===== src/rtl/clock_divider_pkg.sv =====
// -----------------------------------------------------------------------------
// clock_divider_pkg
// Shared constants for the multi-channel clock divider.
//   CDM_DEFAULT_DIV : ratio every channel holds after reset
//   CDM_MIN_DIV     : smallest ratio that produces a waveform; below this a
//                     channel is held stopped with its outputs low
// -----------------------------------------------------------------------------
package clock_divider_pkg;

    localparam int unsigned CDM_DEFAULT_DIV = 2;
    localparam int unsigned CDM_MIN_DIV     = 2;

endpackage


===== src/rtl/clock_divider_multi_div_channel.sv =====
// -----------------------------------------------------------------------------
// div_channel
// One divider channel: period counter, shadowed ratio with boundary commit,
// and registered clk_out / tick / busy.
// Ports:
//   clk_in     : clock, all logic on rising edge
//   rst        : asynchronous active-high reset
//   i_en       : run enable for this channel
//   i_load     : strobe capturing i_div into the shadow ratio
//   i_div      : ratio field for this channel
//   i_sync     : global phase restart (also forces commit of a pending ratio)
//   o_clk_out  : divided waveform, high for ceil(div/2) cycles of each period
//   o_tick     : one-cycle pulse in the last cycle of each period
//   o_busy     : a loaded ratio is waiting to be committed
// -----------------------------------------------------------------------------
module div_channel
    import clock_divider_pkg::*;
#(
    parameter int W           = 16,
    parameter int DEFAULT_DIV = CDM_DEFAULT_DIV
) (
    input  logic         clk_in,
    input  logic         rst,
    input  logic         i_en,
    input  logic         i_load,
    input  logic [W-1:0] i_div,
    input  logic         i_sync,
    output logic         o_clk_out,
    output logic         o_tick,
    output logic         o_busy
);

    localparam logic [W-1:0] ONE      = W'(1);
    localparam logic [W-1:0] MIN_DIV  = W'(CDM_MIN_DIV);
    localparam logic [W-1:0] RST_DIV  = W'(DEFAULT_DIV);

    logic [W-1:0] r_cnt;
    logic [W-1:0] r_div_act;
    logic [W-1:0] r_shadow;
    logic         r_clk_out;
    logic         r_tick;
    logic         r_busy;

    logic [W-1:0] w_last;
    logic [W-1:0] w_hi;
    logic [W-1:0] w_next_shadow;
    logic         w_running;
    logic         w_wrap;
    logic         w_commit;

    assign w_running     = i_en && (r_div_act >= MIN_DIV);
    assign w_last        = r_div_act - ONE;
    // High phase is ceil(div/2): odd ratios spend the extra cycle high.
    assign w_hi          = r_div_act - (r_div_act >> 1);
    assign w_wrap        = w_running && (r_cnt == w_last);
    // A stopped channel has no period in flight, so a new ratio can take
    // effect immediately without producing a runt pulse.
    assign w_commit      = i_sync || !w_running || w_wrap;
    // A load arriving on the commit edge goes straight to the active ratio.
    assign w_next_shadow = i_load ? i_div : r_shadow;

    always_ff @(posedge clk_in or posedge rst) begin
        if (rst) begin
            r_cnt     <= '0;
            r_div_act <= RST_DIV;
            r_shadow  <= RST_DIV;
            r_clk_out <= 1'b0;
            r_tick    <= 1'b0;
            r_busy    <= 1'b0;
        end else begin
            r_shadow <= w_next_shadow;
            if (w_commit) begin
                r_div_act <= w_next_shadow;
                r_busy    <= 1'b0;
            end else if (i_load) begin
                r_busy    <= 1'b1;
            end

            // sync outranks the wrap so every channel restarts at cnt=0.
            if (i_sync || !w_running) begin
                r_cnt     <= '0;
                r_clk_out <= 1'b0;
                r_tick    <= 1'b0;
            end else begin
                r_clk_out <= (r_cnt < w_hi);
                r_tick    <= w_wrap;
                r_cnt     <= w_wrap ? '0 : (r_cnt + ONE);
            end
        end
    end

    assign o_clk_out = r_clk_out;
    assign o_tick    = r_tick;
    assign o_busy    = r_busy;

endmodule


===== src/rtl/clock_divider_multi.sv =====
// -----------------------------------------------------------------------------
// clock_divider_multi
// N independent clock-enable dividers driven from one input clock, each with
// a runtime ratio that changes only at a period boundary.
// Ports:
//   clk_in  : system clock
//   rst     : asynchronous active-high reset
//   en      : [N]   per-channel run enable
//   load    : [N]   per-channel ratio capture strobe
//   div_in  : [N*W] packed ratios, channel k in bits [k*W +: W]
//   sync    : global phase restart pulse
//   clk_out : [N]   divided waveforms (registered)
//   tick    : [N]   end-of-period pulses (registered)
//   busy    : [N]   pending-ratio flags (registered)
// -----------------------------------------------------------------------------
module clock_divider_multi
    import clock_divider_pkg::*;
#(
    parameter int N           = 4,
    parameter int W           = 16,
    parameter int DEFAULT_DIV = CDM_DEFAULT_DIV
) (
    input  logic           clk_in,
    input  logic           rst,
    input  logic [N-1:0]   en,
    input  logic [N-1:0]   load,
    input  logic [N*W-1:0] div_in,
    input  logic           sync,
    output logic [N-1:0]   clk_out,
    output logic [N-1:0]   tick,
    output logic [N-1:0]   busy
);

    for (genvar k = 0; k < N; k++) begin : g_ch
        logic [W-1:0] w_div;
        assign w_div = div_in[k*W +: W];

        div_channel #(
            .W           (W),
            .DEFAULT_DIV (DEFAULT_DIV)
        ) u_ch (
            .clk_in    (clk_in),
            .rst       (rst),
            .i_en      (en[k]),
            .i_load    (load[k]),
            .i_div     (w_div),
            .i_sync    (sync),
            .o_clk_out (clk_out[k]),
            .o_tick    (tick[k]),
            .o_busy    (busy[k])
        );
    end

endmodule


===== config.mk =====
export PLATFORM = ihp-sg13g2
export DESIGN_NAME = clock_divider_multi
export DESIGN_NICKNAME = d
export VERILOG_FILES = /design/src/rtl/clock_divider_pkg.sv /design/src/rtl/clock_divider_multi_div_channel.sv /design/src/rtl/clock_divider_multi.sv
export SDC_FILE = /design/constraint.sdc
export NUM_CORES = 1
export LEC_CHECK = 0
export ABC_AREA = 0
export ABC_CLOCK_PERIOD_IN_PS = 1900
export CAP_MARGIN = 20
export CORE_MARGIN = 25
export CORE_UTILIZATION = 40
export CTS_CLUSTER_SIZE = 4
export DETAILED_ROUTE_END_ITERATION = 7
export DONT_BUFFER_PORTS = 1
export PLACE_DENSITY = 0.61
export SLEW_MARGIN = 20
export SYNTH_ARGS = -nofsm -noshare
export SYNTH_HDL_FRONTEND = slang
export SYNTH_HIERARCHICAL = 1
export SYNTH_SLANG_ARGS = --single-unit

===== constraint.sdc =====
create_clock -name clk_in -period 1.9 [get_ports clk_in]
set_input_delay 0.095 -clock clk_in [delete_from_list [all_inputs] [get_ports clk_in]]
set_output_delay 0.095 -clock clk_in [all_outputs]
set_load 0.02 [all_outputs]

==> impl.org, run 1 <==
** Clock network
- Clock-pin slew was measured on the worst setup and hold paths at 0.02 ns.
- For the worst-skew pair, the clock arrives at the later sink with an insertion delay of about 0.33 ns.
- The tree is rooted in a sg13g2_buf_8.
- No sink is reached through more buffers than the 3 on the longest clock path.
- TritonCTS built the clock tree.
- Number of buffers inserted during clock tree synthesis :: 60
- Clock sink total :: around 200
- In this run the number of H-tree levels came out at 3.

** Power and ir drop
- Cell internal power was estimated by the tool at 11.4 mW.
- Registers are responsible for between 40 and 50% of the overall power.
- Power per Cell Area :: approximately 500 nW/um^2
- Peak supply drop :: ~8.7 mV
- Overall power after layout :: about 14 mW
- Fraction of power consumed by the clock network :: between 40% and 50%
- Of the total power, the share spent switching nets is a little under a fifth.
- Net switching power of the design :: roughly 2.7 mW
- Combinational cells account for 10.4% of the total power.
- Cell leakage power :: 2130 nW

** Detailed routing
- The count of nets left with antenna violations once routing finished came out at 0.
- Residual DRC count :: 0
- Detailed-routing iteration count for the pre-antenna-repair pass :: 5
- In the routed layout, each cell is associated on average with a via count of around 6.5.
- After detailed routing, the average wire length per cell comes to 27.8 um.
- After the first detailed-routing iteration, the DRC count stood at between 600 and 700.
- Total wire length :: roughly 47 mm
- Detailed-route via count :: 11000

** Die
- For this floorplan the total number of well-tap instances is 0.
- In this run the vertical extent of the chip is roughly 290 um.
- Area of the die :: 86900 um^2
- The floorplan has 64 rows.
- Standard cell core area :: between 50000 and 60000 um^2
- Starting density of the core :: 40.6%
- Number of top-level pins :: 87
- The die is around 290 um wide.

** Worst setup path
- Maximum net fanout on the critical path :: 6
- Most used cell, CP :: sg13g2_mux2_1
- Cells along the critical path :: xor2_1 > mux2_1 > mux2_1 > nor4_1 > nand4_1 > o21ai_1 > buf_2 > buf_1 > mux2_1
- For the worst setup path, the data required time is around 2.1 ns.
- The worst setup path is launched from a flip-flop.
- The setup path with the least slack is of type flip-flop to flip-flop.
- For this run, the slowest stage of the critical path takes around 0.24 ns.
- Critical Path End Type :: flip-flop
- On the critical path, the stage with the largest delay is an instance of sg13g2_dfrbpq_1.
- Critical path data arrival time :: between 2 and 2.5 ns

** Logic synthesis
- Share of the yosys chip area belonging to registers :: around two fifths
- Top cells by area, synth :: sg13g2_dfrbpq_1 (42%), sg13g2_mux2_1 (11%), sg13g2_xnor2_1 (4.9%)
- Flip-flop cell with the highest count after synthesis :: sg13g2_dfrbpq_1
- sg13g2_dfrbpq_1 takes more of the synthesized area than any other cell.
- In the synthesized netlist, the number of instances is approximately 1500.
- The number of nets handed over by synthesis was roughly 1500.
- Synthesized flop and latch total :: about 200
- Yosys warnings :: 7
- Avg Inst Size Synth :: 16.5 um^2
- Summing every instance area after synthesis gives between 20000 and 25000 um^2.
- The number of different library cells used by synthesis comes to 36.
- Fraction of post-synthesis cell area in the top cell type by area :: 41.7%

** STA
- Setup violations remaining at the end of the flow were counted as 0.
- Worst setup slack after layout :: between 0.03 and 0.04 ns
- Max Clk Rate :: roughly 540 MHz
- The number of hold-slack violations in the final timing report was 0.
- Number of max-fanout violations in the final report :: 0
- Final count of pins violating max slew :: 0
- Clock Skews :: about 0.012 ns
- Tightest Pin Transition :: just over 0.3 ns
- Final clock period utilization by the worst path :: between 90 and 100%
- Setup repair after global routing missed its margin :: true
- In this run the tightest slew margin relative to its limit is between 80% and 90%.
- The routed design could run at a clock period as short as roughly 1.9 ns.

** Global route
- Initial antenna violation count :: 1
- Global routing used under 10% of the available tracks across all layers.
- Number of global-route vias before repair :: between 10000 and 15000
- First-pass GRT wire length :: 73.6 mm
- Global routing finished with a remaining overflow of 0.
- Entering global routing, the biggest net connects 18 pins.

** Layout
- Most used cells in the layout excluding fill and tap cells :: sg13g2_dfrbpq_1 (204), sg13g2_buf_1 (176), sg13g2_mux2_1 (145)
- The post-route netlist has under 10% of its cells at a drive strength greater than 1.
- The library cell used most frequently in the layout, excluding fill and tap cells, is sg13g2_dfrbpq_1.
- Relative to the synthesized area, the layout overhead comes to 18.2%.
- Total Nets Final :: ~1800
- Antenna Cells :: 0

** Place
- Port buffering added 0 buffers.
- The wire-length estimate of the detail-placed layout is ~34 mm.
- Timing analysis after detailed placement gives a worst setup slack of between 0.06 and 0.07 ns.
- At the end of routability-driven placement, the weighted congestion stood at 0.487.

** Outcome
- The flow ran to the end, and the final reports show no timing, DRC or antenna violations.

** Job
- Max-cap violations in this run came to 0.

** Worst hold path
- In this run the worst hold path is classified as input port to flip-flop.
[through the flow]
stage	TNS [ns]	cell area [um^2]	instances	hold slack [ns]	util [%]
global route	-0.251	28300	1694	0.0172	47.9
finish	0	28300	1694	0.0183	47.9
CTS	0	28000	1662	0.00100	47.4
global placement	0	24000	1518	0.199	40.5
detailed placement	0	24000	1518	0.199	40.5
floorplan	0	24000	1450	0.156	-
[cells by family after synthesis]
kind of cell	after synthesis	synth area share, %
compound gates	228	9.73
simple gates	553	21.8
xor+xnor	139	8.41
mux	145	11.0
buf+inv	181	7.40
flops	204	41.7
[synthesized netlist by cell type, types with 28 or more instances]
master           count
sg13g2_a21oi_1      45
sg13g2_a22oi_1      40
sg13g2_buf_1        52
sg13g2_dfrbpq_1    204
sg13g2_inv_1        78
sg13g2_mux2_1      145
sg13g2_nand2_1      66
sg13g2_nand2b_1     52
sg13g2_nand3_1      53
sg13g2_nand4_1      43
sg13g2_nor2_1      130
sg13g2_nor2b_1      28
sg13g2_nor3_1       39
sg13g2_nor4_1       34
sg13g2_o21ai_1      99
sg13g2_xnor2_1      81
sg13g2_xor2_1       58
[final cells by class]
class,instances,area [um^2]
flip-flops and latches,204,9990
inverters,78,425
clock buffers,65,2750
repair buffers,282,2900
fillers,3341,30800
multi-input cells,1065,12300
[registers in the layout, indices dropped and copies added, names as in the netlist]
name and count:
g_ch.u_ch/o_clk_out 4, g_ch.u_ch/o_tick 4, g_ch.u_ch/r_div_act 64, g_ch.u_ch/r_shadow 64, g_ch.u_ch/r_cnt 64, g_ch.u_ch/o_busy 4
[worst max-delay path, delay by kind of cell (launching register included)]
family	cells	cell delay [ns]
simple gates	2	0.37
buf+inv	2	0.30
xor+xnor	1	0.19
compound gates	1	0.12
mux	3	0.52
flops	1	0.24
[timing repair]
item,CTS,global route
hold buffers,79,0
setup buffers,0,23
endpoints found under the setup margin,0,101
hold endpoints to repair,130,0
gates resized for setup,0,12
[worst paths after layout]
check | start | endpoint | cells past startpoint | slack (ns)
setup / recovery | g_ch[3].u_ch/r_div_act[6]$_DFFE_PP0P_ | g_ch[3].u_ch/r_div_act[14]$_DFFE_PP0P_ | 9 | 0.03
hold / removal | sync | g_ch[1].u_ch/o_clk_out$_DFF_PP0_ | 4 | 0.02
setup reg to reg | g_ch[3].u_ch/r_div_act[6]$_DFFE_PP0P_ | g_ch[3].u_ch/r_div_act[14]$_DFFE_PP0P_ | 9 | 0.03
hold reg to reg | g_ch[0].u_ch/r_cnt[0]$_DFF_PP0_ | g_ch[0].u_ch/r_cnt[0]$_DFF_PP0_ | 1 | 0.30
max in group asynchronous | rst | g_ch[1].u_ch/r_shadow[4]$_DFF_PP0_ | 4 | 0.95
min in group asynchronous | rst | g_ch[2].u_ch/r_div_act[1]$_DFFE_PP1P_ | 1 | 0.06
[power by group through the flow]
| stage | clock network (mW) | registers, mW | logic, mW |
|---|---|---|---|
| after floorplan | 0 | 6.29 | 1.13 |
| after global routing | 6.58 | 6.36 | 1.62 |
| after CTS | 6.36 | 6.33 | 1.43 |
| final | 6.31 | 6.33 | 1.47 |
| after global placement | 0 | 6.36 | 1.27 |
| after detailed placement | 0 | 6.36 | 1.29 |
[metal layers]
layer / wire length, um / track usage (%) / vias to the layer above
Metal5: 32 / 0 / -
Metal4: 1630 / 0.348 / 6
Metal3: 20400 / 11.0 / 253
Metal2: 25100 / 17.5 / 5013
Metal1: - / - / 5731
No activity file was read; power rests on OpenSTA's default activity.
==> inputs of run 2 (changes only) <==
==> constraint.sdc (replaced) <==
create_clock -name clk_in -period 1.9 [get_ports clk_in]
set_input_delay 0.285 -clock clk_in [delete_from_list [all_inputs] [get_ports clk_in]]
set_output_delay 0.285 -clock clk_in [all_outputs]
set_load 0.02 [all_outputs]
==> run 2 against run 1 <==
Compared with the run above:
- hold slack improved by 0.016 ns
- flip-flop and latch count did not move
- combinational power shrank 10%
- sequential power is essentially flat
- sequential share of layout area up 1.9 points
- critical path depth up 1
- power shrank 1.0%
==> impl.org, run 2 (same netlist as run 1, synthesis figures left out) <==
** Power and ir drop
- Internal Pwr Total :: 11.3 mW (was 11.4 mW)
- Fraction of power consumed by the clock network :: 45.2% (was 44.7%)
- Cell leakage power :: 2190 nW (was 2130 nW)
- Sequential power share :: 45.3% (was 44.9%)
- The worst vdd rail ir drop is 9.46 mV (was 8.72 mV).
- Switching Share :: 18.9% (was 19.1%)
- The power per cell area is 519 nW/um^2 (was 498 nW/um^2).
- Net switching power of the design :: 2.64 mW (was 2.70 mW)
- Combinational share of power :: 9.5% (was 10.4%)

** Global route
- Congestion Overflow GR :: 0 (unchanged)
- Largest net degree at the start of global routing :: 19 (was 18)
- GR Util All Layers :: 6.79% (was 7.03%)
- The number of global-route vias before repair came to 10900 (was 11100).
- The global-route wire length before repair is 70.9 mm (was 73.6 mm).
- Initial antenna violation count :: 0 (was 1)

** Detailed routing
- The DRC violations left is 0 (unchanged).
- The number of optimization iterations in the first detailed-route pass came to 4 (was 5).
- The wire length after detailed routing came to 44.6 mm (was 47.1 mm).
- First DRT Iteration DRCs :: 663 (was 661)
- The count of nets left with antenna violations after detail routing came to 0 (unchanged).
- Detailed-route via count :: 10600 (was 11000)
- Drt wl/cell :: 27.8 um (about the same)
- Detailed-route vias per instance :: 6.61 (was 6.50)

** Outcome
- Outcome: finished, final reports clean (unchanged).

** Job
- The count of maximum capacitance violations was 0 (unchanged).

** STA
- Max Clk Rate :: 562 MHz (was 536 MHz)
- Hold violation total from the final report :: 0 (unchanged)
- The period utilization is 93.7% (was 98.2%).
- The worst-margin pin slew came to 0.294 ns (was 0.304 ns).
- The count of endpoints failing setup in the final report came to 0 (unchanged).
- Setup repair after global routing missed its margin :: true (unchanged)
- Number of max-fanout violations in the final report :: 0 (unchanged)
- The final critical delay including setup and external delays was 1.78 ns (was 1.87 ns).
- Final count of pins violating max slew :: 0 (unchanged)
- Clock Skews :: 0.0154 ns (was 0.0119 ns)
- Slew margin rel. :: 88.3% (was 87.9%)

** Clock network
- The count of clock tree sinks is 204 (unchanged).
- Cell at the root of the clock tree :: sg13g2_buf_8 (unchanged)
- The total number of H-tree levels came to 3 (unchanged).
- The CTS tree is built (unchanged).
- The total CTS buffers was 60 (unchanged).
- Clk buf depth :: 3 (unchanged)
- The clock-pin slew of the registers on the worst-case setup and hold paths came to 0.02 ns (about the same).
- Skew-Pair Late Insertion Delay :: 0.34 ns (was 0.33 ns)
- The quantity of hold-fixing buffers added after cts is 0 (was 79).

** Die
- The I/O pin count was 87 (unchanged).
- Standard cell core area :: 59100 um^2 (unchanged)
- The height of the chip came to 295 um (unchanged).
- Area of the die :: 86900 um^2 (unchanged)
- The die width is 295 um (unchanged).
- Standard-cell row count :: 64 (unchanged)
- The initial core utilization is 40.6% (unchanged).
- Tap Cells :: 0 (unchanged)

** Worst setup path
- The minimum setup slack among reg-to-reg paths is 0.12 ns (was 0.03 ns).
- The kind of end point of the critical path is a flip-flop (unchanged).
- Sort of element at the start of the critical path :: flip-flop (unchanged)
- The critical path data arrival time is 1.99 ns (was 2.07 ns).
- CP Data Required Time :: 2.11 ns (was 2.10 ns)
- Category of the most critical setup path :: flip-flop to flip-flop (unchanged)
- Maximum net fanout on the critical path :: 8 (was 6)

** Layout
- Most used cells in the layout excluding fill and tap cells :: sg13g2_dfrbpq_1 (203), sg13g2_buf_1 (166), sg13g2_mux2_1 (145) (was sg13g2_dfrbpq_1 (204), sg13g2_buf_1 (176), sg13g2_mux2_1 (145))
- The layout-stage area growth over the synthesis result is 12.3% (was 18.2%).
- The share of cells above drive strength 1 was 7.35% (was 7.02%).
- Antenna Cells :: 0 (unchanged)
- Total Nets Final :: 1677 (was 1766)
- Final core utilization :: 45.6% (was 47.9%)
- Commonest non-fill, non-tap cell in the layout :: sg13g2_dfrbpq_1 (unchanged)
- Largest registers :: g_ch.u_ch/r_cnt (64), g_ch.u_ch/r_div_act (64), g_ch.u_ch/r_shadow (64) (unchanged)
- Area of all placed cells without fillers :: 26900 um^2 (was 28300 um^2)

** Place
- The detailed placement HPWL was 33.6 mm (was 33.8 mm).
- The count of input and output buffers came to 0 (unchanged).
- The routability congestion estimate was 0.488 (was 0.487).
- Area after detailed placement :: 23900 um^2 (was 24000 um^2)

** Worst hold path
- Worst min path class :: input port to flip-flop (unchanged)
[run 2: changes by cell type in the layout (fill, tap and decap cells not counted), moves of 2 or more]
cell / change
sg13g2_buf_1: -10
sg13g2_buf_2: +3
sg13g2_buf_4: -2
sg13g2_dlygate4sd3_1: -79
sg13g2_nor4_1: +2
sg13g2_nor4_2: -2
[run 2: cell type report]
type / instances / area [um^2]
Multi-Input combinational cell: 1065 / 12200
Sequential cell: 204 / 10000
Timing Repair Buffer: 193 / 1510
Inverter: 78 / 426
Fill cell: 3437 / 32200
Clock buffer: 65 / 2750
[run 2: what timing repair did]
action	CTS	global route
gates resized for setup	0	15
setup buffers	0	22
setup endpoints to repair	0	90
[run 2: power by group through the flow]
stage	clock network, mW	logic (mW)	registers [mW]
final	6.31	1.32	6.33
after global routing	6.60	1.47	6.36
after CTS	6.38	1.29	6.33
after detailed placement	0	1.28	6.36
after global placement	0	1.27	6.36
after floorplan	0	1.13	6.29
[run 2: layer usage]
metal	vias up	wire (um)	global-route usage, %	part of all wire (%)
Metal1	5537	-	-	-
Metal4	4	914	0.0149	2.0
Metal5	-	11	0	0.025
Metal3	199	20100	11.1	45
Metal2	4862	23600	16.6	53
[run 2: critical path, cell delays in order, from the launching register on]
cell	delay, ns
sg13g2_dfrbpq_1	0.24
sg13g2_xor2_1	0.16
sg13g2_mux2_1	0.18
sg13g2_mux2_1	0.12
sg13g2_nor4_1	0.17
sg13g2_nand4_1	0.17
sg13g2_o21ai_1	0.14
sg13g2_buf_2	0.12
sg13g2_buf_8	0.08
sg13g2_buf_4	0.12
sg13g2_mux2_1	0.16
[run 2: path summary, 6_finish.rpt]
| path | cells past startpoint | to | from |
|---|---|---|---|
| worst max register to register | 10 | g_ch[2].u_ch/r_div_act[12]$_DFFE_PP0P_ | g_ch[2].u_ch/r_cnt[6]$_DFF_PP0_ |
| worst min register to register | 1 | g_ch[1].u_ch/r_shadow[12]$_DFF_PP0_ | g_ch[1].u_ch/r_shadow[12]$_DFF_PP0_ |
| min in group asynchronous | 1 | g_ch[2].u_ch/r_cnt[0]$_DFF_PP0_ | rst |
| worst max-delay path | 10 | g_ch[2].u_ch/r_div_act[12]$_DFFE_PP0P_ | g_ch[2].u_ch/r_cnt[6]$_DFF_PP0_ |
| worst min-delay path | 1 | g_ch[3].u_ch/o_tick$_DFF_PP0_ | sync |
| max in group asynchronous | 3 | g_ch[3].u_ch/r_shadow[10]$_DFF_PP0_ | rst |
[run 2: stage by stage]
stage                     power (mW)  setup WS [ns]  cells  setup TNS, ns  hold slack [ns]
final                           14.0          0.120   1605              0           0.0340
after global routing            14.4        -0.0239   1605         -0.150           0.0124
after CTS                       14.0         0.0401   1583              0           0.0201
after detailed placement        7.64         0.0663   1518              0            0.311
after global placement          7.63          0.107   1518              0            0.311
after floorplan                 7.42          0.285   1450              0            0.282
